This run uses the ASAP7 PDK with modified .lib files. The gates' delay, capacitance and power values were changed, so the results differ from those of the original ASAP7. The other PDK files (.lef, .gds, wire RC) are unchanged.

[src/rtl/regbank_wb_arbiter.sv]
// Register-bank writeback arbiter: ALU results take the write port first,
// load results queue in a small FIFO and drain on free cycles.
module regbank_wb_arbiter #(
    parameter int WIDTH = 64,
    parameter int DEPTH = 4
) (
    input  logic             Clk,
    input  logic             Rst_n,
    input  logic             AluValid,
    input  logic [4:0]       AluAddr,
    input  logic [WIDTH-1:0] AluData,
    input  logic             MemValid,
    output logic             MemReady,
    input  logic [4:0]       MemAddr,
    input  logic [WIDTH-1:0] MemData,
    output logic [4:0]       AddrC,
    output logic [WIDTH-1:0] DataC,
    output logic             w,
    output logic [31:0]      Busy,
    output logic             PipeStall
);

    localparam int PW = $clog2(DEPTH);
    localparam int CW = PW + 1;
    localparam logic [CW-1:0] CNT_FULL = CW'(DEPTH);
    localparam logic [4:0] XZR = 5'd31;

    logic [DEPTH-1:0] live;
    logic [4:0]       ent_addr [DEPTH];
    logic [WIDTH-1:0] ent_data [DEPTH];
    logic [PW-1:0]    wr_ptr;
    logic [PW-1:0]    rd_ptr;
    logic [CW-1:0]    count;

    logic alu_wr;
    logic push;
    logic pop;
    logic head_live;

    assign MemReady  = Rst_n && (count != CNT_FULL);
    assign PipeStall = Rst_n && (count == CNT_FULL);

    // XZR destinations never claim the port and never occupy a slot.
    assign alu_wr    = AluValid && (AluAddr != XZR);
    assign push      = MemValid && MemReady && (MemAddr != XZR);
    assign pop       = !alu_wr && (count != '0);
    assign head_live = live[rd_ptr];

    always_ff @(posedge Clk) begin
        if (push) begin
            ent_addr[wr_ptr] <= MemAddr;
            ent_data[wr_ptr] <= MemData;
        end
    end

    always_ff @(posedge Clk) begin
        if (!Rst_n) begin
            wr_ptr <= '0;
            rd_ptr <= '0;
            count  <= '0;
            live   <= '0;
            w      <= 1'b0;
            AddrC  <= XZR;
            DataC  <= '0;
        end else begin
            // Younger ALU write kills older queued loads to the same register.
            for (int i = 0; i < DEPTH; i++) begin
                if (alu_wr && live[i] && (ent_addr[i] == AluAddr)) begin
                    live[i] <= 1'b0;
                end
            end
            if (pop) begin
                live[rd_ptr] <= 1'b0;
                rd_ptr       <= rd_ptr + PW'(1);
            end
            if (push) begin
                live[wr_ptr] <= 1'b1;
                wr_ptr       <= wr_ptr + PW'(1);
            end
            case ({push, pop})
                2'b10:   count <= count + CW'(1);
                2'b01:   count <= count - CW'(1);
                default: count <= count;
            endcase
            if (alu_wr) begin
                w     <= 1'b1;
                AddrC <= AluAddr;
                DataC <= AluData;
            end else if (pop && head_live) begin
                w     <= 1'b1;
                AddrC <= ent_addr[rd_ptr];
                DataC <= ent_data[rd_ptr];
            end else begin
                w     <= 1'b0;
            end
        end
    end

    always_comb begin
        Busy = '0;
        for (int i = 0; i < DEPTH; i++) begin
            if (live[i]) begin
                Busy[ent_addr[i]] = 1'b1;
            end
        end
        Busy[31] = 1'b0;
    end

endmodule

[config.mk]
export PLATFORM = asap7
export DESIGN_NAME = regbank_wb_arbiter
export DESIGN_NICKNAME = d
export VERILOG_FILES = /design/src/rtl/regbank_wb_arbiter.sv
export SDC_FILE = /design/constraint.sdc
export NUM_CORES = 1
export LEC_CHECK = 0
export BC_NLDM_LIB_FILES = /design/modified/asap7sc7p5t_AO_RVT_FF_nldm_211120.lib /design/modified/asap7sc7p5t_INVBUF_RVT_FF_nldm_220122.lib /design/modified/asap7sc7p5t_OA_RVT_FF_nldm_211120.lib /design/modified/asap7sc7p5t_SIMPLE_RVT_FF_nldm_211120.lib /design/modified/asap7sc7p5t_SEQ_RVT_FF_nldm_220123.lib
export BUFFER_PORTS_ARGS = -buffer_cell BUFx2_ASAP7_75t_R
export CAP_MARGIN = 20
export CORE_MARGIN = 1.5
export CORE_UTILIZATION = 48
export CORNER = BC
export CTS_BUF_LIST = BUFx16f_ASAP7_75t_R
export DETAILED_ROUTE_END_ITERATION = 10
export PLACE_DENSITY = 0.79
export SLEW_MARGIN = 40
export SYNTH_ARGS = -nofsm -noshare
export SYNTH_HDL_FRONTEND = slang
export SYNTH_SLANG_ARGS = --single-unit
[constraint.sdc]
# times in ps, capacitances in fF
create_clock -name Clk -period 210 [get_ports Clk]
set_input_delay 0 -clock Clk [delete_from_list [all_inputs] [get_ports Clk]]
set_output_delay 0 -clock Clk [all_outputs]
set_load 2 [all_outputs]
[asap7_excerpts/config.mk]
# Excerpt of asap7/config.mk
# The design's config.mk overrides what is set with ?=.
export DONT_USE_CELLS          = *x1p*_ASAP7* *xp*_ASAP7*
export DONT_USE_CELLS          += SDF* ICG*
export MIN_ROUTING_LAYER       ?= M2
export MIN_CLK_ROUTING_LAYER   ?= M4
export MAX_ROUTING_LAYER       ?= M7
[asap7_excerpts/tech.lef]
# Excerpt of asap7/lef/asap7_tech_1x_201209.lef
LAYER M1
  TYPE ROUTING ;
  DIRECTION VERTICAL ;
  PITCH 0.036 ;
  WIDTH 0.018 ;
END M1
LAYER M2
  TYPE ROUTING ;
  DIRECTION HORIZONTAL ;
  WIDTH 0.018 ;
  PITCH 0.045 0.036 ;
END M2
LAYER M3
  TYPE ROUTING ;
  DIRECTION VERTICAL ;
  PITCH 0.036 ;
  WIDTH 0.018 ;
END M3
LAYER M4
  TYPE ROUTING ;
  DIRECTION HORIZONTAL ;
  PITCH 0.048 ;
  WIDTH 0.024 ;
END M4
LAYER M5
  TYPE ROUTING ;
  DIRECTION VERTICAL ;
  PITCH 0.048 ;
  WIDTH 0.024 ;
END M5
LAYER M6
  TYPE ROUTING ;
  DIRECTION HORIZONTAL ;
  PITCH 0.064 ;
  WIDTH 0.032 ;
END M6
LAYER M7
  TYPE ROUTING ;
  DIRECTION VERTICAL ;
  PITCH 0.064 ;
  WIDTH 0.032 ;
  TYPE ROUTING ;
  DIRECTION VERTICAL ;
END M7
# Excerpt of asap7/lef/asap7sc7p5t_28_R_1x_220121a.lef
SITE asap7sc7p5t
  CLASS CORE ;
  SIZE 0.054 BY 0.270 ;
END asap7sc7p5t
[asap7_excerpts/setRC.tcl]
# Excerpt of asap7/setRC.tcl
# Resistance in kohm and capacitance in fF, per um of wire. Final timing uses extracted values instead.
set_layer_rc -layer M2 -resistance 4.62311E-02 -capacitance 1.84542E-01
set_layer_rc -layer M3 -resistance 3.63251E-02 -capacitance 1.53955E-01
set_layer_rc -layer M4 -resistance 2.03083E-02 -capacitance 1.89434E-01
set_layer_rc -layer M5 -resistance 1.93005E-02 -capacitance 1.71593E-01
set_layer_rc -layer M6 -resistance 1.18619E-02 -capacitance 1.76146E-01
set_layer_rc -layer M7 -resistance 1.25311E-02 -capacitance 1.47030E-01
set_wire_rc -signal -resistance 3.23151E-02 -capacitance 1.73323E-01
set_wire_rc -clock -resistance 5.13971E-02 -capacitance 1.44549E-01
[asap7_excerpts/modified/cells.lib]
/* modified .lib (not the original values) */
/* An excerpt, not the whole library; the values are the modified ones that the flow read. It holds,
   for a selection of cell families, the type with the most instances after synthesis of the first
   run. Some cells of the worst setup path after synthesis of the first run are included. Some of
   that path's arcs have their delay table, with only the index points near the path's slews and
   loads. Where several tables fit an arc's edges, the slowest sets its delay; tables that set no
   delay on this path are left out. Further tables are examples, with their first few index points
   only. Units and nominal conditions, the same in each file, are given once. Other cells,
   attributes and tables are omitted. */
/* /design/modified/asap7sc7p5t_AO_RVT_FF_nldm_211120.lib (modified) */
library (asap7sc7p5t_AO_RVT_FF_nldm_211120) {
  delay_model : table_lookup;
  capacitive_load_unit (1,ff);
  leakage_power_unit : "1pW";
  time_unit : "1ps";
  voltage_unit : "1V";
  input_threshold_pct_fall : 50;
  input_threshold_pct_rise : 50;
  nom_voltage : 0.77;
  output_threshold_pct_fall : 50;
  output_threshold_pct_rise : 50;
  slew_lower_threshold_pct_fall : 10;
  slew_lower_threshold_pct_rise : 10;
  slew_upper_threshold_pct_fall : 90;
  slew_upper_threshold_pct_rise : 90;
  lu_table_template (delay_template_7x7_x1) {
    variable_1 : input_net_transition;
    variable_2 : total_output_net_capacitance;
  }
  cell (AO21x1_ASAP7_75t_R) {
    area : 0.08748;
    leakage_power () {
      value : 47.5688;
    }
    pin (Y) {
      direction : output;
      function : "(A1 * A2) + (B)";
      timing () {
        related_pin : "B";
        timing_sense : positive_unate;
        timing_type : combinational;
        when : "(!A1 * A2)";
        cell_rise (delay_template_7x7_x1) {
          index_1 ("10, 20");
          index_2 ("0.72, 1.44, 2.88");
          values ( \
            "10.2937, 12.1264, 15.5457", \
            "12.1394, 14.01, 17.4634" \
          );
        }
      }
    }
    pin (A1) {
      direction : input;
      capacitance : 0.601408;
    }
    pin (A2) {
      direction : input;
      capacitance : 0.615148;
    }
    pin (B) {
      direction : input;
      capacitance : 0.615429;
    }
  }
  cell (AOI211x1_ASAP7_75t_R) {
    area : 0.17496;
    pin (Y) {
      direction : output;
      function : "(!A1 * !B * !C) + (!A2 * !B * !C)";
      timing () {
        related_pin : "A2";
        timing_sense : negative_unate;
        timing_type : combinational;
        cell_fall (delay_template_7x7_x1) {
          index_1 ("10, 20");
          index_2 ("2.88, 5.76, 11.52");
          values ( \
            "19.0303, 29.2027, 49.1234", \
            "21.7112, 31.7767, 51.7317" \
          );
        }
      }
    }
    pin (A1) {
      direction : input;
      capacitance : 0.888297;
    }
    pin (A2) {
      direction : input;
      capacitance : 0.96709;
    }
    pin (B) {
      direction : input;
      capacitance : 0.945821;
    }
    pin (C) {
      direction : input;
      capacitance : 1.02789;
    }
  }
}
/* /design/modified/asap7sc7p5t_INVBUF_RVT_FF_nldm_220122.lib (modified) */
library (asap7sc7p5t_INVBUF_RVT_FF_nldm_211120) {
  lu_table_template (delay_template_7x7_x1) {
    variable_1 : input_net_transition;
    variable_2 : total_output_net_capacitance;
  }
  cell (BUFx2_ASAP7_75t_R) {
    area : 0.0729;
    leakage_power () {
      value : 86.9786;
    }
    pin (Y) {
      direction : output;
      function : "A";
    }
    pin (A) {
      direction : input;
      capacitance : 0.69245;
    }
  }
  cell (BUFx4f_ASAP7_75t_R) {
    area : 0.11664;
    pin (Y) {
      direction : output;
      function : "A";
      timing () {
        related_pin : "A";
        timing_sense : positive_unate;
        timing_type : combinational;
        cell_fall (delay_template_7x7_x1) {
          index_1 ("10, 20");
          index_2 ("5.76, 11.52, 23.04");
          values ( \
            "12.6903, 15.5537, 20.854", \
            "14.9829, 17.8577, 23.127" \
          );
        }
      }
    }
    pin (A) {
      direction : input;
      capacitance : 1.30794;
    }
  }
  cell (INVx1_ASAP7_75t_R) {
    area : 0.04374;
    leakage_power () {
      value : 22.179;
    }
    pin (Y) {
      direction : output;
      function : "!A";
      timing () {
        related_pin : "A";
        timing_sense : negative_unate;
        timing_type : combinational;
        cell_rise (delay_template_7x7_x1) {
          index_1 ("5, 10, 20");
          index_2 ("0.72, 1.44, 2.88");
          values ( \
            "5.40546, 7.46082, 11.4855", \
            "6.94372, 9.21103, 13.2176", \
            "9.12066, 12.1323, 16.878" \
          );
        }
      }
    }
    pin (A) {
      direction : input;
      capacitance : 0.711065;
    }
  }
}
/* /design/modified/asap7sc7p5t_OA_RVT_FF_nldm_211120.lib (modified) */
library (asap7sc7p5t_OA_RVT_FF_nldm_211120) {
  lu_table_template (delay_template_7x7_x1) {
    variable_1 : input_net_transition;
    variable_2 : total_output_net_capacitance;
  }
  power_lut_template (power_template_7x7_x1) {
    variable_1 : input_transition_time;
    variable_2 : total_output_net_capacitance;
  }
  cell (OA211x2_ASAP7_75t_R) {
    area : 0.11664;
    leakage_power () {
      value : 73.6129;
    }
    pin (Y) {
      direction : output;
      function : "(A1 * B * C) + (A2 * B * C)";
      timing () {
        related_pin : "A1";
        timing_sense : positive_unate;
        timing_type : combinational;
        cell_rise (delay_template_7x7_x1) {
          index_1 ("5, 10");
          index_2 ("1.44, 2.88, 5.76");
          values ( \
            "18.9718, 21.7986, 26.4674", \
            "20.3631, 23.0961, 27.7874" \
          );
        }
      }
      internal_power () {
        related_pin : "C";
        when : "(!A1 * A2 * B)";
        rise_power (power_template_7x7_x1) {
          index_1 ("5, 10, 20");
          index_2 ("1.44, 2.88, 5.76");
          values ( \
            "0.14996, 0.15388, 0.159914", \
            "0.148569, 0.152357, 0.158443", \
            "0.146843, 0.150043, 0.151909" \
          );
        }
      }
    }
    pin (A1) {
      direction : input;
      capacitance : 0.497873;
    }
    pin (A2) {
      direction : input;
      capacitance : 0.524785;
    }
    pin (B) {
      direction : input;
      capacitance : 0.402056;
    }
    pin (C) {
      direction : input;
      capacitance : 0.41148;
    }
  }
}
/* /design/modified/asap7sc7p5t_SIMPLE_RVT_FF_nldm_211120.lib (modified) */
library (asap7sc7p5t_SIMPLE_RVT_FF_nldm_250407) {
  lu_table_template (delay_template_7x7) {
    variable_1 : input_net_transition;
    variable_2 : total_output_net_capacitance;
  }
  power_lut_template (power_template_7x7) {
    variable_1 : input_transition_time;
    variable_2 : total_output_net_capacitance;
  }
  cell (AND2x4_ASAP7_75t_R) {
    area : 0.1458;
    pin (Y) {
      direction : output;
      function : "(A * B)";
      timing () {
        related_pin : "B";
        timing_sense : positive_unate;
        timing_type : combinational;
        cell_rise (delay_template_7x7) {
          index_1 ("20, 40, 80");
          index_2 ("2.88, 5.76");
          values ( \
            "19.8929, 22.6504", \
            "23.5792, 26.3751", \
            "28.382, 31.2048" \
          );
        }
      }
    }
    pin (A) {
      direction : input;
      capacitance : 1.3878;
    }
    pin (B) {
      direction : input;
      capacitance : 1.33738;
    }
  }
  cell (AND3x1_ASAP7_75t_R) {
    area : 0.08748;
    cell_leakage_power : 69.6409;
    leakage_power () {
      value : 69.6409;
    }
    pin (Y) {
      direction : output;
      function : "(A * B * C)";
    }
    pin (A) {
      direction : input;
      capacitance : 0.803586;
    }
    pin (B) {
      direction : input;
      capacitance : 0.75331;
    }
    pin (C) {
      direction : input;
      capacitance : 0.793863;
    }
  }
  cell (AND3x2_ASAP7_75t_R) {
    area : 0.10206;
    pin (Y) {
      direction : output;
      function : "(A * B * C)";
      timing () {
        related_pin : "C";
        timing_sense : positive_unate;
        timing_type : combinational;
        cell_fall (delay_template_7x7) {
          index_1 ("40, 80");
          index_2 ("1.44, 2.88, 5.76");
          values ( \
            "25.0594, 27.5419, 31.7337", \
            "32.162, 34.8464, 39.1863" \
          );
        }
      }
    }
    pin (A) {
      direction : input;
      capacitance : 0.804575;
    }
    pin (B) {
      direction : input;
      capacitance : 0.753172;
    }
    pin (C) {
      direction : input;
      capacitance : 0.793987;
    }
  }
  cell (NAND2x1_ASAP7_75t_R) {
    area : 0.08748;
    cell_leakage_power : 77.4042;
    leakage_power () {
      value : 77.4042;
    }
    pin (Y) {
      direction : output;
      function : "(!A) + (!B)";
      timing () {
        related_pin : "A";
        timing_sense : negative_unate;
        timing_type : combinational;
        cell_rise (delay_template_7x7) {
          index_1 ("5, 10");
          index_2 ("0.72, 1.44");
          values ( \
            "5.27336, 6.6349", \
            "6.38791, 7.75758" \
          );
        }
      }
      internal_power () {
        related_pin : "B";
        rise_power (power_template_7x7) {
          index_1 ("5, 10, 20");
          index_2 ("0.72, 1.44");
          values ( \
            "0.163165, 0.178392", \
            "0.148816, 0.162027", \
            "0.143743, 0.151647" \
          );
        }
      }
    }
    pin (A) {
      direction : input;
      capacitance : 1.1653;
    }
    pin (B) {
      direction : input;
      capacitance : 1.16699;
    }
  }
  cell (NOR2x1_ASAP7_75t_R) {
    area : 0.08748;
    cell_leakage_power : 51.8364;
    leakage_power () {
      value : 51.8364;
    }
    pin (Y) {
      direction : output;
      function : "(!A * !B)";
      timing () {
        related_pin : "B";
        timing_sense : negative_unate;
        timing_type : combinational;
        cell_rise (delay_template_7x7) {
          index_1 ("10, 20, 40");
          index_2 ("0.72, 1.44");
          values ( \
            "7.35075, 9.4301", \
            "9.11875, 11.9025", \
            "11.4874, 15.1058" \
          );
        }
      }
    }
    pin (A) {
      direction : input;
      capacitance : 0.926024;
    }
    pin (B) {
      direction : input;
      capacitance : 0.938561;
    }
  }
  cell (OR3x1_ASAP7_75t_R) {
    area : 0.08748;
    cell_leakage_power : 70.6225;
    leakage_power () {
      value : 70.6225;
    }
    pin (Y) {
      direction : output;
      function : "(A) + (B) + (C)";
      timing () {
        related_pin : "A";
        timing_sense : positive_unate;
        timing_type : combinational;
        cell_rise (delay_template_7x7) {
          index_1 ("5, 10");
          index_2 ("0.72, 1.44");
          values ( \
            "9.58611, 11.5835", \
            "10.9365, 12.9364" \
          );
        }
      }
    }
    pin (A) {
      direction : input;
      capacitance : 0.634084;
    }
    pin (B) {
      direction : input;
      capacitance : 0.594791;
    }
    pin (C) {
      direction : input;
      capacitance : 0.62688;
    }
  }
  cell (TIELOx1_ASAP7_75t_R) {
    area : 0.04374;
    cell_leakage_power : 1.13366;
    leakage_power () {
      value : 1.13366;
    }
    pin (L) {
      direction : output;
      function : "0";
    }
  }
  cell (XNOR2x2_ASAP7_75t_R) {
    area : 0.16038;
    cell_leakage_power : 146.647;
    leakage_power () {
      value : 146.647;
    }
    pin (Y) {
      direction : output;
      function : "(A * B) + (!A * !B)";
      timing () {
        related_pin : "A";
        timing_sense : non_unate;
        timing_type : combinational;
        cell_rise (delay_template_7x7) {
          index_1 ("5, 10");
          index_2 ("1.44, 2.88");
          values ( \
            "21.7721, 24.1528", \
            "22.9852, 25.3717" \
          );
        }
      }
    }
    pin (A) {
      direction : input;
      capacitance : 1.19046;
    }
    pin (B) {
      direction : input;
      capacitance : 1.11577;
    }
  }
}
/* /design/modified/asap7sc7p5t_SEQ_RVT_FF_nldm_220123.lib (modified) */
library (asap7sc7p5t_SEQ_RVT_FF_nldm_220123) {
  lu_table_template (delay_template_7x7) {
    variable_1 : input_net_transition;
    variable_2 : total_output_net_capacitance;
  }
  power_lut_template (passive_power_template_7x1) {
    variable_1 : input_transition_time;
  }
  cell (DFFHQNx1_ASAP7_75t_R) {
    area : 0.2916;
    leakage_power () {
      value : 164.261;
    }
    pin (QN) {
      direction : output;
      function : "IQN";
      timing () {
        related_pin : "CLK";
        timing_sense : non_unate;
        timing_type : rising_edge;
        cell_rise (delay_template_7x7) {
          index_1 ("5, 10");
          index_2 ("5.76, 11.52");
          values ( \
            "50.6165, 66.2556", \
            "52.1451, 67.7971" \
          );
        }
      }
    }
    pin (CLK) {
      direction : input;
      capacitance : 0.642072;
      internal_power () {
        when : "(!D * !QN)";
        fall_power (passive_power_template_7x1) {
          index_1 ("5, 10, 20");
          values ( \
            "0.569352, 0.564756, 0.560666" \
          );
        }
      }
    }
    pin (D) {
      direction : input;
      capacitance : 0.76426;
    }
    ff (IQN,IQNN) {
      clocked_on : "CLK";
      next_state : "!D";
    }
  }
}
# results with the modified .lib
[Use of the excerpt's cells after synthesis of the first run]
Instances and area
  DFFHQNx1: count 359, area of all instances 104.684 µm²
  NAND2x1: count 289, area of all instances 25.282 µm²
  INVx1: count 238, area of all instances 10.410 µm²
  OA211x2: count 207, area of all instances 24.144 µm²
  BUFx2: count 154, area of all instances 11.227 µm²
  AO21x1: count 148, area of all instances 12.947 µm²
  OR3x1: count 140, area of all instances 12.247 µm²
  NOR2x1: count 134, area of all instances 11.722 µm²
  AND3x1: count 115, area of all instances 10.060 µm²
  XNOR2x2: count 19, area of all instances 3.047 µm²
  BUFx4f: count 5, area of all instances 0.583 µm²
  AND3x2: count 2, area of all instances 0.204 µm²
  AOI211x1: count 1, area of all instances 0.175 µm²
  AND2x4: count 1, area of all instances 0.146 µm²
  TIELOx1: count 1, area of all instances 0.044 µm²
  types not in the excerpt (17): count 324, area of all instances 36.581 µm²
  all cells: count 2137, area of all instances 263.504 µm²

[Cell delays on the worst setup path before layout of the first run]
Ideal clock, no wire load.
Launch
  kind: register -> register
  clock arrival at the launching flip-flop: 0.0 ps
Arc by arc
  DFFHQNx1: pins CLK to QN, transitions rise to rise, input transition 0.0 ps, fanout 7, load 6.07 fF, arc delay 49.9 ps, output arrival 49.9 ps
  AND2x4: pins B to Y, transitions rise to rise, input transition 42.9 ps, fanout 4, load 3.82 fF, arc delay 24.8 ps, output arrival 74.8 ps
  AOI211x1: pins A2 to Y, transitions rise to fall, input transition 11.6 ps, fanout 9, load 7.37 fF, arc delay 35.2 ps, output arrival 110.0 ps
  AND3x2: pins C to Y, transitions fall to fall, input transition 65.6 ps, fanout 5, load 4.12 fF, arc delay 34.1 ps, output arrival 144.0 ps
  BUFx4f: pins A to Y, transitions fall to fall, input transition 15.9 ps, fanout 10, load 9.52 fF, arc delay 15.9 ps, output arrival 159.9 ps
  BUFx4f: pins A to Y, transitions fall to fall, input transition 11.6 ps, fanout 10, load 9.37 fF, arc delay 14.9 ps, output arrival 174.8 ps
  NOR2x1: pins B to Y, transitions fall to rise, input transition 11.4 ps, fanout 1, load 0.61 fF, arc delay 7.3 ps, output arrival 182.0 ps
  AO21x1: pins B to Y, transitions rise to rise, input transition 11.7 ps, fanout 1, load 0.76 fF, arc delay 10.7 ps, output arrival 192.8 ps
End of the path
  arrival time: 192.8 ps
  data required time: 195.2 ps
  slack: 2.4 ps

# results with the modified .lib
==> results of run 1 <==
[critical path, cell delays in order, from the launching register on]
cell and delay [ps]:
DFFHQNx1 42, AND2x4 21, AOI211x1 27, AND3x4 43
BUFx12f 15, NOR2x1 14, AO21x1 12, BUFx2 10
[worst min path at each step]
stage                     start                         to  cells after the start  slack, ps
floorplan            MemAddr[3]   ent_addr[0][3]$_DFFE_PP_                      2        0.5
global placement    MemData[41]  ent_data[0][41]$_DFFE_PP_                      2         14
detailed placement  MemData[41]  ent_data[0][41]$_DFFE_PP_                      2         15
CTS                  MemAddr[3]   ent_addr[2][3]$_DFFE_PP_                      6       0.05
global route        MemData[49]  ent_data[1][49]$_DFFE_PP_                      6        0.6
finish               AluAddr[0]      AddrC[0]$_SDFFE_PN1P_                      6          2
[sequential cells by signal (all words and copies together) (netlist names), named ones only]
register and count:
ent_data 256, DataC 64, ent_addr 20, AddrC 5, live 4, count 3
rd_ptr 2, wr_ptr 2, w 1
[layout by cell type, fill, tap and decap left out, types with 2 or more instances in the layout]
cell and n:
AND2x2 9, AND3x1 109, AND3x2 6, AND3x4 2
AND5x1 2, AO21x1 148, AO221x1 31, AO22x1 29
AO31x2 5, BUFx16f 20, BUFx2 732, BUFx3 63
BUFx4f 3, BUFx6f 33, DFFHQNx1 353, DFFHQNx2 5
INVx1 240, INVx2 4, INVx3 2, INVx4 3
NAND2x1 289, NOR2x1 128, NOR2x2 6, OA211x2 207
OA21x2 205, OAI21x1 8, OAI22x1 3, OR3x1 138
OR3x4 2, OR4x1 4, OR5x1 2, XNOR2x2 19
XOR2x2 5
[through the flow]
stage               power, mW  cells
finish                   7.34   2998
global route             7.55   2998
CTS                      7.30   2993
detailed placement       5.37   2475
global placement         5.33   2475
floorplan                5.00   2137
[cells in the mapped netlist, types with 8 or more instances]
cell type  number  area share (%)
AND2x2          9            0.30
XNOR2x2        19             1.2
INVx1         238             4.0
AND3x1        115             3.8
AO21x1        148             4.9
OA21x2        205             7.9
OR3x1         140             4.6
OAI21x1         8            0.35
NAND2x1       289             9.6
DFFHQNx1      359              40
OA211x2       207             9.2
BUFx3          12            0.40
NOR2x1        134             4.4
BUFx2         154             4.3
AO22x1         29             1.4
AO221x1        31             1.7
[layer usage]
metal | up-vias | routed length (um)
M1 | 8590 | -
M7 | - | 1
M3 | 1529 | 3400
M4 | 265 | 737
M5 | 4 | 278
M6 | 2 | 0
M2 | 11700 | 2300
[timing repair]
item	in CTS	in global routing
setup endpoints to repair	3	64
setup buffers	0	5
cloned	0	1
hold endpoints to repair	346	0
pin swaps	0	7
resized for setup	4	23
hold buffers	487	0
[power by group through the flow]
stage | registers (mW) | clock network, mW | logic, mW
floorplan | 3.22 | 0 | 1.77
global placement | 3.25 | 0 | 2.08
detailed placement | 3.26 | 0 | 2.11
CTS | 3.20 | 1.72 | 2.38
global route | 3.23 | 1.79 | 2.54
finish | 3.20 | 1.72 | 2.42
[kinds of logic after synthesis]
group,share of synthesized area (%)
AND/OR/NAND/NOR,23.4
AO/OA/AOI/OAI,26.3
buffers and inverters,9.05
flip-flops,39.7
XOR/XNOR,1.46
other,0.0166
[layout make-up]
| class | count | area (um2) |
|---|---|---|
| fillers | 2554 | 215 |
| multi-input cells | 1364 | 136 |
| flip-flops and latches | 359 | 105 |
| repair buffers | 833 | 64.4 |
| inverters | 238 | 10.4 |
| clock buffers | 20 | 6.42 |
| well taps | 172 | 5.02 |
| clock inverters | 11 | 0.700 |
| tie cells | 1 | 0.0437 |
==> run metrics, run 1 <==
gr busiest metal M2; Initial Util 48.5%; overflow left after global routing 0; vias in the first global route 20600; setup_tns -23.7 ps; number of routed nets with antenna violations 0; Clk pin slew, worst setup/hold paths about 19 ps; GR Util M3 24.2%; P_int 4.64 mW; Clock power frac 23.4%; drt wl/cell between 2 and 2.5 um; post-route minimum period 217 ps; root buffer cell BUFx16f; Area growth syn-to-layout 24.3%; Gate power share between 30% and 40%; GR Util All Layers 11.1%; die height ~26 um; Fin Hold WS 2.34 ps; M2 Use GR between 20 and 25%; detailed placer's ending HPWL approximately 4400 um; Worst Setup SP count[0]$_SDFFE_PN0P_; Slew Viols, Final 0; DR iter-0 viols approximately 600; switching power total ~2.7 mW; register bit total from synthesis 359; PwrDens approximately 22000 nW/um2; Avg Vias per Cell approximately 7.4; Hold WC Path Type input port to register; Reg2Reg Depth 7; Cell Area, Synth 264 um2; RR Endpoint ent_data[0][26]$_DFFE_PP_; setup violators final 9; Final Wtd Congestion between 0.5 and 0.6; Setup crit end kind register; I/O Pins 246; CTS H-Tree Depth 1; Hold Vio Cnt, Final 0; Sw Ratio 36.8%; Seq/Total Area, Yosys 39.7%; largest net degree at the start of global routing 81; yosys warns 1; cts bufs inserted 18; Netlist cell types 32; fin util 60.3%; period utilization 103%; clock skew between 6 and 7 ps; Die Wd 26.4 um; # diodes 0; drt drc 0; die area 699 um2; Rows 86; Port Buffers 244; Max-Cap Viols 0; Mapped Cells about 2100; global-route track usage on M4 2.14%; crit path to ent_data[0][26]$_DFFE_PP_; failing checks setup timing; status finished, violations left; CTS tree done; relative slew slack 69.9%; Max IR drop VDD 8270 uV; Max Fanout on Critical Path 37; RSZ-0062 raised after global routing true; Leak Pwr 204 nW; Required @ worst endpoint 248 ps; worst slew pin tran 96.2 ps; Synth Area per Inst about 0.12 um2; Synth Flop Type DFFHQNx1; f_max approximately 4.6 GHz; 1st-pass router iterations 4; share of cells above drive strength 1 roughly 47%; CTS Sinks between 300 and 400; Cell Area, Placed 284 um2; CP arrival 255 ps; Clock Path Buffers 3; critical path class register to register; final worst slack -6.84 ps; vias between 20000 and 25000; DP Worst Slack 3.46 ps; Worst setup SP type register; global-route wire length before repair 10400 um; Routed WL 6720 um; Core Area 543 um2; Reg-to-Reg Start count[0]$_SDFFE_PN0P_; Synth async-reset ratio 0%; Net count, final approximately 3000; syn nets 2279; flop2flop setup slack -7 ps; sequential share of power ~44%; worst-skew pair later-pin latency 48 ps; Layout Cell Area excl Fill 328 um2
(Power assumes the default switching activity.)
==> run 2, diff against run 1 <==
- ABC_AREA: not set -> 1
- CAP_MARGIN: 20 -> 0
# results with the modified .lib
==> run 2 against run 1 <==
  * The run now ends clean
  * Area after synthesis rose by 6.4%
  * Sequential share of layout area decreased by 2.8 points
  * Clock-buffer cell count is 1 lower
  * Critical endpoint is now DataC[0]$_SDFFE_PN0P_
  * Largest cell class unchanged
  * Highest routed layer is now M5
==> run metrics, run 2 <==
most common cell after layout, fill and taps aside BUFx2; Final Wtd Congestion 0.559; status completed; Cell Chain, Critical Path INVx1 -> NOR2x1 -> INVx1 -> NAND2x1 -> NAND2x2 -> BUFx3 -> NAND2x1 -> BUFx2 -> AOI21x1; 1st-pass router iterations 4; relative slew slack 58.6%; FF+latch area between 100 and 150 um2; Reg-to-Reg Start count[2]$_SDFFE_PN0P_; worst slew pin tran 133 ps; clock skew between 6 and 7 ps; f_max between 4 and 5 GHz; Fillers 2697; Mapped Cells 2314; Worst setup SP type register; CTS tree done; Core Area 580 um2; largest net degree at the start of global routing 75; CP arrival around 240 ps; DP Worst Slack 18.7 ps; Max Fanout on Critical Path 11; # diodes 0; share of cells above drive strength 1 39.1%; Initial Util 48.4%; I/O Pins 246; Net count, final 3328; Synth Area per Inst 0.121 um2; M3 wire len 3650 um; Fin Hold WS around 1.3 ps; drt drc 0; vias 23400; critical path class register to register; Post-synth top cells NAND2x1, DFFHQNx1, INVx1, AOI21x1, OAI21x1; global-route wire length before repair around 11000 um; Largest regs ent_data (256), DataC (64), ent_addr (20); CTS Sinks 359; largest cells by area after synthesis DFFHQNx1, NAND2x1, AOI21x1, OAI21x1, OA21x2; Cell Area, Synth approximately 280 um2; delay of the slowest critical-path stage 49 ps; Synth Flop Type DFFHQNx1; Largest Register ent_data; PwrDens 25000 nW/um2; Yosys top cell area share about 37%; final worst slack 2.75 ps; sequential share of power approximately two fifths; period utilization 98.7%; Worst Setup SP count[2]$_SDFFE_PN0P_; Netlist cell types 23; largest area contributor in the netlist DFFHQNx1; routed wl M4 around 650 um; RSZ-0062 raised after global routing false; flop2flop setup slack roughly 2.8 ps; root buffer cell BUFx16f; Routed WL 7080 um; Clk pin slew, worst setup/hold paths between 20 and 25 ps; wl on M2 between 2000 and 3000 um; register bit total from synthesis between 300 and 400; Sw Ratio a little over two fifths; detailed placer's ending HPWL about 4500 um; DR iter-0 viols roughly 430; drt wl/cell 2.10 um; post-route minimum period 207 ps; vias in the first global route 21800; Hold Vio Cnt, Final 0; Setup crit end kind register; Hold WC Path Type input port to register; critical path's slowest cell DFFHQNx1; Area growth syn-to-layout 28.2%; crit path to DataC[0]$_SDFFE_PN0P_; Max IR drop VDD 8560 uV; Max-Cap Viols 0; Clock Path Buffers 3; die area 738 um2; Rows 89; Gate power share between 40% and 50%; overflow left after global routing 0; P_int 5.05 mW; footprint of the multi-input gates 151 um2; cts bufs inserted 19; commonest non-fill, non-tap cells in the layout BUFx2, NAND2x1, DFFHQNx1, INVx1, AOI21x1; Clock power frac between 10% and 20%; syn nets between 2000 and 2500; yosys warns 1; Port Buffers 244; die height 27.2 um; setup_tns 0 ps; CTS H-Tree Depth 1; GR Util All Layers roughly 11%; Die Wd ~27 um; Seq/Total Area, Yosys 37.3%; max FFs per register 256; switching power total around 3.9 mW; Slew Viols, Final 0; Reg2Reg Depth 9; Synth async-reset ratio 0%; worst-skew pair later-pin latency ~49 ps; RR Endpoint DataC[0]$_SDFFE_PN0P_; Leak Pwr 213 nW; setup violators final 0; most frequent cell after synthesis NAND2x1; number of routed nets with antenna violations 0; Avg Vias per Cell a little under 7; Required @ worst endpoint ~250 ps
-- run 2: layer usage --
layer	part of all wire (%)	track usage, %	vias to the layer above
M3	52	24.1	1457
M6	0	0	0
M5	3.4	2.32	0
M2	36	25.2	12600
M7	0	0	-
M1	-	-	9142
M4	9.1	1.76	218
-- run 2: power groups by stage --
stage	sequential [mW]	clock, mW	combinational (mW)
floorplan	3.53	0	2.73
detailed placement	3.58	0	3.21
finish	3.52	1.76	3.72
global route	3.55	1.83	3.90
global placement	3.56	0	3.16
CTS	3.52	1.76	3.58
-- run 2: kinds of logic (layout without fill, tap and decap cells) --
| family | after synthesis | after routing | share of synthesized area, % |
|---|---|---|---|
| other | 1 | 1 | 0.0156 |
| AOI/OAI and AO/OA | 765 | 765 | 29.9 |
| buffers and inverters | 461 | 1344 | 8.89 |
| DFF | 359 | 359 | 37.3 |
| xor gates and xnor gates | 20 | 20 | 1.14 |
| and+or+nand+nor | 708 | 708 | 22.7 |
-- run 2: worst max-delay path: cells and delay by family, from the launching register on --
kind / cells / cell delay [ps]
AND/OR/NAND/NOR: 4 / 57
AO/OA/AOI/OAI: 1 / 7
flip-flops: 1 / 49
buffers and inverters: 4 / 72
-- run 2: worst min path at each step --
stage / from / cells past startpoint / slack (ps) / end
2_1_floorplan: MemData[27] / 2 / 5 / ent_data[0][27]$_DFFE_PP_
3_5_place_dp: Rst_n / 2 / 16 / AddrC[3]$_SDFFE_PN1P_
5_1_grt: AluAddr[4] / 5 / 0.04 / AddrC[4]$_SDFFE_PN1P_
4_1_cts: AluData[22] / 5 / -33 / DataC[22]$_SDFFE_PN0P_
6_report: MemData[10] / 7 / 1 / ent_data[0][10]$_DFFE_PP_
3_3_place_gp: Rst_n / 2 / 16 / AddrC[3]$_SDFFE_PN1P_
-- run 2: repair_timing --
item,CTS,global route
setup buffers,0,2
hold buffers,544,125
setup endpoints to repair,27,14
hold endpoints to repair,354,63
gates resized for setup,9,7
-- run 2: final cells by class --
cell class,count,area share [%]
Multi-Input combinational cell,1493,42.0
Inverter,311,3.85
Tap cell,178,1.44
Clock inverter,13,0.487
Sequential cell,359,29.1
Clock buffer,19,1.70
Tie cell,1,0.0122
Timing Repair Buffer,1001,21.3
-- run 2: stage by stage --
stage               utilization, %  instance area [um2]  std cells  total power [mW]
finish                        62.0                  359       3375              8.99
global placement              52.1                  302       2672              6.72
floorplan                        -                  280       2314              6.26
CTS                           60.4                  350       3248              8.85
detailed placement            52.1                  302       2672              6.78
global route                  62.0                  359       3375              9.28
==> run 3, diff against run 2 <==
- CAP_MARGIN: 0 -> 30
- HOLD_SLACK_MARGIN: not set -> 8.0
- PLACE_DENSITY: 0.79 -> not set
- PLACE_DENSITY_LB_ADDON: not set -> 0.1
# results with the modified .lib
==> run 3 against run 2 <==
  * The flow now finishes with violations (setup timing)
  * First-iteration DRC count decreased by 32%
  * Critical path depth decreased by 2
  * Critical endpoint is now ent_data[1][29]$_DFFE_PP_
  * Worst hold slack improved by 6.1 ps
  * Combinational power increased by 2%
  * Via count increased by 0.15%
  * Die area unchanged
==> run metrics, run 3 (synthesized netlist as in run 2, its figures left out) <==
status finished, violations left; failing checks setup timing; fin util 63.8%; cts bufs inserted 19; DR iter-0 viols a little under 300; root buffer cell BUFx16f; drt drc 0; Final Wtd Congestion 0.556; CTS tree done; CTS H-Tree Depth 1; Hold WC Path Type input port to register; worst hold endpoint ent_addr[2][2]$_DFFE_PP_; Fillers 3003; CP arrival 278 ps; Hold Vio Cnt, Final 0; Worst setup SP type register; FF+latch area between 100 and 150 um2; Clk pin slew, worst setup/hold paths ~17 ps; Fin Hold WS 7.39 ps; Rows 89; clock skew 7.98 ps; Initial Util 48.4%; footprint of the multi-input gates 151 um2; vias 23400; PwrDens 24500 nW/um2; vias in the first global route 20800; setup_tns -525 ps; wl on M2 2760 um; die height 27.2 um; GR Util All Layers ~11%; Max IR drop VDD 8570 uV; 1st-pass router iterations 4; flop2flop setup slack -28 ps; Hold Path Depth 7; Required @ worst endpoint 249 ps; worst-skew pair later-pin latency 50 ps; min-delay src MemAddr[2]; Die Wd ~27 um; Reg-to-Reg Start count[0]$_SDFFE_PN0P_; Clock Path Buffers 3; f_max 4.20 GHz; most common cell after layout, fill and taps aside BUFx2; post-route non-filler standard cell count 3511; final worst slack -28.2 ps; Reg2Reg Depth 7; Core Area 580 um2; Largest regs ent_data (256), DataC (64), ent_addr (20); Layout Cell Area excl Fill about 370 um2; worst slew pin tran 197 ps; Leak Pwr 222 nW; routed wl M4 588 um; critical path class register to register; Max Fanout on Critical Path 67; Max-Cap Viols 0; Net count, final 3462; M3 wire len 3590 um; commonest non-fill, non-tap cells in the layout BUFx2, NAND2x1, DFFHQNx1, INVx1, AOI21x1; period utilization 113%; Cell Area, Placed 301 um2; Avg Vias per Cell around 6.7; Port Buffers 244; Area growth syn-to-layout 32.0%; die area 738 um2; Slew Viols, Final 0; relative slew slack a little under two fifths; Setup crit end kind register; post-route minimum period between 200 and 250 ps; drt wl/cell 2.03 um; largest net degree at the start of global routing 73; overflow left after global routing 0; max FFs per register 256; # diodes 0; detailed placer's ending HPWL 4380 um; Routed WL 7120 um; number of routed nets with antenna violations 0; setup violators final 42; RR Endpoint ent_data[1][29]$_DFFE_PP_; CTS Sinks around 360; share of cells above drive strength 1 41.7%; Largest Register ent_data; I/O Pins 246; Cells after DPL ~2700; global-route wire length before repair 10500 um
run 3: final cells by class:
| cell class | count | share of cell area [%] |
|---|---|---|
| Timing Repair Buffer | 1135 | 23.6 |
| Tie cell | 1 | 0.0118 |
| Inverter | 311 | 3.73 |
| Tap cell | 178 | 1.40 |
| Sequential cell | 359 | 28.3 |
| Clock inverter | 14 | 0.335 |
| Clock buffer | 20 | 1.73 |
| Multi-Input combinational cell | 1493 | 40.9 |
run 3: metal layers:
metal	global-route usage, %	vias to the layer above	part of all wire [%]
M6	0	0	0
M5	1.83	0	2.4
M2	25.5	12700	39
M3	23.1	1128	50
M4	1.83	172	8.3
M1	-	9412	-
M7	0	-	0
run 3: worst max path at each step:
stage          slack (ps)                   endpoint                      from
2_1_floorplan          32      AddrC[0]$_SDFFE_PN1P_    rd_ptr[1]$_SDFFE_PN0P_
3_3_place_gp            7     DataC[21]$_SDFFE_PN0P_        live[0]$_SDFF_PN0_
3_5_place_dp            3     DataC[13]$_SDFFE_PN0P_        live[0]$_SDFF_PN0_
4_1_cts               0.5                   Busy[30]  ent_addr[2][1]$_DFFE_PP_
5_1_grt               -25  ent_data[1][29]$_DFFE_PP_     count[0]$_SDFFE_PN0P_
6_report              -28  ent_data[1][29]$_DFFE_PP_     count[0]$_SDFFE_PN0P_
run 3: timing repair:
| action | in CTS | in global routing |
|---|---|---|
| endpoints found under the hold margin | 358 | 116 |
| pin swaps | 0 | 3 |
| setup buffers | 0 | 10 |
| gates resized for setup | 5 | 15 |
| setup endpoints to repair | 27 | 65 |
| cloned | 0 | 1 |
| hold buffers | 539 | 277 |
run 3: worst max-delay path, stage by stage, from the launching register on:
cell,delay (ps)
DFFHQNx1,43
NAND2x1,14
OAI21x1,17
NOR2x2,19
NAND2x2,11
BUFx24,17
OA21x2,41
BUFx2,11
run 3: power by group:
group          internal (mW)  total [mW]  switching (mW)
clock network          0.669        1.78            1.11
registers               2.98        3.50           0.522
logic                   1.49        3.79            2.30
total                   5.14        9.07            3.93
run 3: metrics by stage:
stage                     total power [mW]  worst slack [ps]
after floorplan                       6.26              32.0
after global placement                6.73              6.93
after detailed placement              6.76              3.43
after CTS                             8.84             0.478
after global routing                  9.40             -24.9
final                                 9.07             -28.2
